--- src/rtl/gcd_pkg.sv ---
// Shared constants for the GCD share arbiter: FSM encodings, default
// parameter values and the helper that picks one requester's operand slice.
package gcd_pkg;

    localparam int GCD_WIDTH_DEF   = 4;
    localparam int GCD_TIMEOUT_DEF = 64;
    localparam int GCD_CNT_W_DEF   = 7;

    localparam logic [1:0] ST_IDLE  = 2'd0;
    localparam logic [1:0] ST_ISSUE = 2'd1;
    localparam logic [1:0] ST_WAIT  = 2'd2;
    localparam logic [1:0] ST_RESP  = 2'd3;

    // Returns requester idx's operand in the low bits of the result.
    // Callers pack two width-bit fields into bus and truncate the result.
    function automatic logic [31:0] op_slice(input logic [63:0] bus,
                                             input logic        idx,
                                             input int unsigned width);
        logic [63:0] sh;
        sh = idx ? (bus >> width) : bus;
        return sh[31:0];
    endfunction

endpackage

--- src/rtl/rr_arb2.sv ---
// Two-way round-robin pick: a lone request wins outright, a tie goes to
// the requester that was not served last.
module rr_arb2 (
    input  logic [1:0] i_req,
    input  logic       i_last,
    output logic       o_win,
    output logic       o_any
);

    // Tie-break against the previous winner; otherwise follow the single request.
    always_comb begin
        o_any = |i_req;
        if (i_req == 2'b11) o_win = ~i_last;
        else                o_win = i_req[1];
    end

endmodule

--- src/rtl/gcd_share_arbiter.sv ---
// Shares one subtract-loop GCD engine between two requesters. Operands of the
// round-robin winner are latched, the engine is started and watched by a
// timeout counter, and the result is returned to the winner. Zero operands
// bypass the engine because its subtract loop never ends on zero.
module gcd_share_arbiter
    import gcd_pkg::*;
#(
    parameter int WIDTH   = GCD_WIDTH_DEF,
    parameter int TIMEOUT = GCD_TIMEOUT_DEF,
    parameter int CNT_W   = GCD_CNT_W_DEF
) (
    input  logic               clk,
    input  logic               reset,
    input  logic [1:0]         req,
    input  logic [2*WIDTH-1:0] x_in,
    input  logic [2*WIDTH-1:0] y_in,
    output logic [1:0]         grant,
    output logic [1:0]         res_valid,
    output logic [WIDTH-1:0]   res_data,
    output logic               res_err,
    output logic               busy,
    output logic               gcd_start,
    output logic [WIDTH-1:0]   gcd_x,
    output logic [WIDTH-1:0]   gcd_y,
    output logic               gcd_abort,
    input  logic               gcd_done,
    input  logic [WIDTH-1:0]   gcd_result
);

    logic [1:0]       r_state;
    logic [1:0]       r_grant;
    logic [1:0]       r_res_valid;
    logic [WIDTH-1:0] r_res_data;
    logic             r_res_err;
    logic             r_busy;
    logic             r_gcd_start;
    logic [WIDTH-1:0] r_gcd_x;
    logic [WIDTH-1:0] r_gcd_y;
    logic             r_gcd_abort;
    logic [CNT_W-1:0] r_wdog;
    logic             r_last;
    logic             r_id;

    logic             w_win;
    logic             w_any;
    logic [WIDTH-1:0] w_x_win;
    logic [WIDTH-1:0] w_y_win;
    logic             w_zero;
    logic             w_wd_exp;
    logic [1:0]       w_id_1h;
    logic [1:0]       w_nxt;

    rr_arb2 u_arb (
        .i_req  (req),
        .i_last (r_last),
        .o_win  (w_win),
        .o_any  (w_any)
    );

    assign w_x_win  = WIDTH'(op_slice(64'(x_in), w_win, WIDTH));
    assign w_y_win  = WIDTH'(op_slice(64'(y_in), w_win, WIDTH));
    assign w_zero   = (r_gcd_x == '0) || (r_gcd_y == '0);
    assign w_wd_exp = (r_wdog == CNT_W'(TIMEOUT - 1));
    assign w_id_1h  = r_id ? 2'b10 : 2'b01;

    // Next state. ISSUE is the grant cycle: latched operands are inspected
    // there, so a zero operand jumps straight to RESP without starting the engine.
    always_comb begin
        w_nxt = r_state;
        case (r_state)
            ST_IDLE:  if (w_any) w_nxt = ST_ISSUE;
            ST_ISSUE: w_nxt = w_zero ? ST_RESP : ST_WAIT;
            ST_WAIT:  if (gcd_done || w_wd_exp) w_nxt = ST_RESP;
            default:  w_nxt = ST_IDLE;
        endcase
    end

    // State, pulses and datapath. Each output is set on the transition into
    // the cycle in which it must be seen, so all outputs stay registered.
    always_ff @(posedge clk) begin
        if (reset) begin
            r_state     <= ST_IDLE;
            r_grant     <= '0;
            r_res_valid <= '0;
            r_res_data  <= '0;
            r_res_err   <= 1'b0;
            r_busy      <= 1'b0;
            r_gcd_start <= 1'b0;
            r_gcd_x     <= '0;
            r_gcd_y     <= '0;
            r_gcd_abort <= 1'b0;
            r_wdog      <= '0;
            r_last      <= 1'b1;
            r_id        <= 1'b0;
        end else begin
            r_state     <= w_nxt;
            r_busy      <= (w_nxt != ST_IDLE);
            r_grant     <= '0;
            r_res_valid <= '0;
            r_gcd_start <= 1'b0;
            r_gcd_abort <= 1'b0;
            case (r_state)
                ST_IDLE: begin
                    if (w_any) begin
                        r_grant <= w_win ? 2'b10 : 2'b01;
                        r_gcd_x <= w_x_win;
                        r_gcd_y <= w_y_win;
                        r_id    <= w_win;
                        r_last  <= w_win;
                    end
                end
                ST_ISSUE: begin
                    if (w_zero) begin
                        // gcd(a,0)=a and gcd(0,0)=0 both reduce to a bitwise OR
                        r_res_data  <= r_gcd_x | r_gcd_y;
                        r_res_err   <= 1'b0;
                        r_res_valid <= w_id_1h;
                    end else begin
                        r_gcd_start <= 1'b1;
                        r_wdog      <= '0;
                    end
                end
                ST_WAIT: begin
                    r_wdog <= r_wdog + CNT_W'(1);
                    if (gcd_done) begin
                        // done beats a coincident timeout
                        r_res_data  <= gcd_result;
                        r_res_err   <= 1'b0;
                        r_res_valid <= w_id_1h;
                    end else if (w_wd_exp) begin
                        r_gcd_abort <= 1'b1;
                        r_res_data  <= '0;
                        r_res_err   <= 1'b1;
                        r_res_valid <= w_id_1h;
                    end
                end
                default: ;
            endcase
        end
    end

    assign grant     = r_grant;
    assign res_valid = r_res_valid;
    assign res_data  = r_res_data;
    assign res_err   = r_res_err;
    assign busy      = r_busy;
    assign gcd_start = r_gcd_start;
    assign gcd_x     = r_gcd_x;
    assign gcd_y     = r_gcd_y;
    assign gcd_abort = r_gcd_abort;

endmodule

--- config.mk ---
export PLATFORM = ihp-sg13g2
export DESIGN_NAME = gcd_share_arbiter
export DESIGN_NICKNAME = d
export VERILOG_FILES = /design/src/rtl/gcd_pkg.sv /design/src/rtl/rr_arb2.sv /design/src/rtl/gcd_share_arbiter.sv
export SDC_FILE = /design/constraint.sdc
export NUM_CORES = 1
export LEC_CHECK = 0
export BUFFER_PORTS_ARGS = -buffer_cell sg13g2_buf_1
export CAP_MARGIN = 20
export CORE_MARGIN = 24
export CORE_UTILIZATION = 54
export CTS_CLUSTER_DIAMETER = 30
export DETAILED_ROUTE_END_ITERATION = 12
export PLACE_DENSITY_LB_ADDON = 0.15
export REMOVE_ABC_BUFFERS = 1
export SLEW_MARGIN = 10
export SYNTH_ARGS = -nofsm -noshare
export SYNTH_HDL_FRONTEND = slang
export SYNTH_SLANG_ARGS = --single-unit
--- constraint.sdc ---
create_clock -name clk -period 1.2 [get_ports clk]
set_clock_uncertainty 0.15 [all_clocks]
set_input_delay 0.24 -clock clk [delete_from_list [all_inputs] [get_ports clk]]
set_output_delay 0.24 -clock clk [all_outputs]
set_load 0.005 [all_outputs]
==> key figures <==
Setup path
  – Crit-path cells: nor4_2 -> nor4_2 -> or2_1 -> a221oi_1
  – Crit. End Element: flop
  – Max FO, Critical Path: 7
  – CP required: 1120 ps
  – CP Launch Type: flop
  – Slowest stage delay, CP: 220 ps
  – Critical path's slowest cell: dfrbpq_1
  – WP data arrival: 1020 ps
  – Cell repeated most along the worst path: nor4_2
  – WS Path Type: flop to flop

Timing
  – Final TNS setup: 0 ps
  – Slew HR: 88.1%
  – Setup Viol. Count Final: 0
  – RSZ-0062 raised after global routing: no
  – Final period utilization: 92.3%
  – Max Fclk: 903 MHz
  – Least-Margin Pin Slew: 298 ps
  – Hold Vio Cnt, Final: 0
  – Max Slew Vio Count: 0
  – Minimum clock period after layout: 1110 ps
  – Pins over their fanout limit: 0

Drt
  – Post-route ant nets: 0
  – DR pass1 iterations: 4
  – Final WL: 5700 µm
  – Vias: 1471
  – Per-cell routed wire length: 20.3 µm
  – DRT iter0 DRCs: 84
  – Drt via density: 5.25
  – DRC viols: 0

Clocking
  – Worst-Skew Late Latency: 210 ps
  – CTS sink count: 31
  – CTS tree: done
  – CTS H-tree lvls: 3
  – Total CTS buffers: 9
  – Reg clk slew, reported paths: 40 ps
  – Longest Clk Path Bufs: 2
  – CTS root buffer: buf_4

Floorplanning
  – Area of the core: 0.00538 mm²
  – Total Die Area: 0.0151 mm²
  – Row count: 19
  – Initial Utilization: 56.4%
  – Top-level I/O count: 45
  – Die H: 123 µm
  – N_taps: 0
  – Die Span X: 123 µm

GRT
  – Initial antenna violation count: 0
  – Total global routing overflow: 0
  – Global-route wire length before repair: 9400 µm
  – Vias in the first global route: 1553
  – Metal3 Usage GRT: 8.73%
  – Largest net degree at the start of global routing: 9
  – GR Layer Usage Metal4: 0%
  – Busiest grt layer: Metal2
  – Total GRT Usage: 5.49%
  – Metal2 Usage GRT: 13.8%

Synthesis
  – Largest area contributor in the netlist: dfrbpq_1
  – Area contributors post-synth: dfrbpq_1 (50%), a21oi_1 (6.0%), nor3_1 (6.0%), mux2_1 (4.8%), and3_1 (4.2%)
  – Post-synthesis average cell area: 16.5 µm²
  – Post-synth cell types: 30
  – Yosys reg bits: 31
  – Synth top area share: 50.0%
  – Sequential share of the synthesized area: 50.0%
  – Mapped Cells: 184
  – Mapped Area: 0.00304 mm²
  – Syn. warnings: 1

Layout
  – Area grow syn2layout: 24.6%
  – Most common library cell in the layout ignoring fill and taps: buf_1
  – Final Core Density: 70.3%
  – Share of cells above drive strength 1: 8.21%
  – Final net count: 306
  – Filler cells: 260
  – Highest-count cells in the layout ignoring fill and taps: buf_1 (61), tiehi (31), dfrbpq_1 (29)
  – Antenna diodes: 0
  – Final Non-Filler Cells: 280

Placement
  – Cells after DPL: 270
  – DP Wirelength: 4680 µm
  – # port buffers: 44
  – RePlAce Congestion: 0.521

Power
  – P_leak: 0.116 µW
  – Power Total: 2670 µW
  – Peak supply drop: 3.82 mV
  – Power per cell area: 706 mW/mm²

Hold path
  – Hold Crit Class: flop to flop

Flow run
  – Max Cap Viol: 0

Outcome
  – Status: finished, final reports clean
## what timing repair did
action,4_1_cts,5_1_grt
hold endpoints to repair,0,0
setup buffers,0,0
endpoints found under the setup margin,0,15
hold buffers,0,0
gates resized for setup,0,4
## Yosys cell counts, drive strengths merged
library cell and count:
nor2 14, and4 2, nor3 20, a21oi 20, buf 10, nand3b 3
nand2 8, or4 1, nor2b 7, nand3 8, a22oi 1, nand4 2
and2 2, dfrbpq 31, inv 15, nor4 4, and3 10, mux2 8
xnor2 1, nand2b 3, or2 3, o21ai 8, a221oi 2, tiehi 1
## state kept, by name, indices dropped and copies added, names as in the netlist, 2 cells and up
signal     count
r_state        2
r_wdog         7
res_valid      2
gcd_y          4
grant          2
gcd_x          4
res_data       4
## report_power, final
part | switching (µW) | total (µW) | internal, µW
logic | 271 | 525 | 254
clock network | 228 | 504 | 276
registers | 69.4 | 1640 | 1570
## layout make-up
class | instances | area, µm² | share of cell area [%]
timing repair buffer | 66 | 494 | 13.0
clock inverter | 1 | 5.44 | 0.144
tie | 31 | 225 | 5.95
multi-input combinational | 127 | 1320 | 35.0
inverter | 15 | 81.6 | 2.16
sequential | 31 | 1520 | 40.2
clock buffer | 9 | 131 | 3.45
## through the flow
| step | worst slack [ps] | hold WS, ps | area, µm² |
|---|---|---|---|
| after floorplan | 69.7 | 97.0 | 3150 |
| after global placement | 76.0 | 110 | 3630 |
| after detailed placement | 61.2 | 120 | 3630 |
| after CTS | 48.9 | 130 | 3770 |
| after global routing | 3.25 | 144 | 3780 |
| final | 92.0 | 126 | 3780 |
## per-layer routing
layer   routed length (µm)  up-vias
Metal5                   0        -
Metal4                  90        0
Metal3                2560       26
Metal2                3050      619
Metal1                   -      826
## cell families after synthesis
group,Yosys count,share of synthesized area (%)
AND/OR/NAND/NOR,87,28.6
AO/OA/AOI/OAI,31,9.68
flip-flops,31,50.0
buffers and inverters,25,6.22
multiplexers,8,4.78
XOR/XNOR,1,0.478
other,1,0.239
## worst paths after layout
check                                               end             startpoint  cells past startpoint  slack (ps)
worst max-delay path             r_wdog[3]$_SDFFE_PP0P_  gcd_y[3]$_SDFFE_PP0P_                      4          90
worst min-delay path            res_valid[0]$_SDFF_PP0_      r_id$_SDFFE_PP0P_                      1         130
worst max register to register   r_wdog[3]$_SDFFE_PP0P_  gcd_y[3]$_SDFFE_PP0P_                      4          90
worst min register to register  res_valid[0]$_SDFF_PP0_      r_id$_SDFFE_PP0P_                      1         130
## worst max-delay path, delay by kind of cell (launching register included)
| family | cells | cell delay (ps) |
|---|---|---|
| simple gates | 3 | 450 |
| flops | 1 | 220 |
| compound gates | 1 | 150 |
No activity file was read; power rests on OpenSTA's default activity.
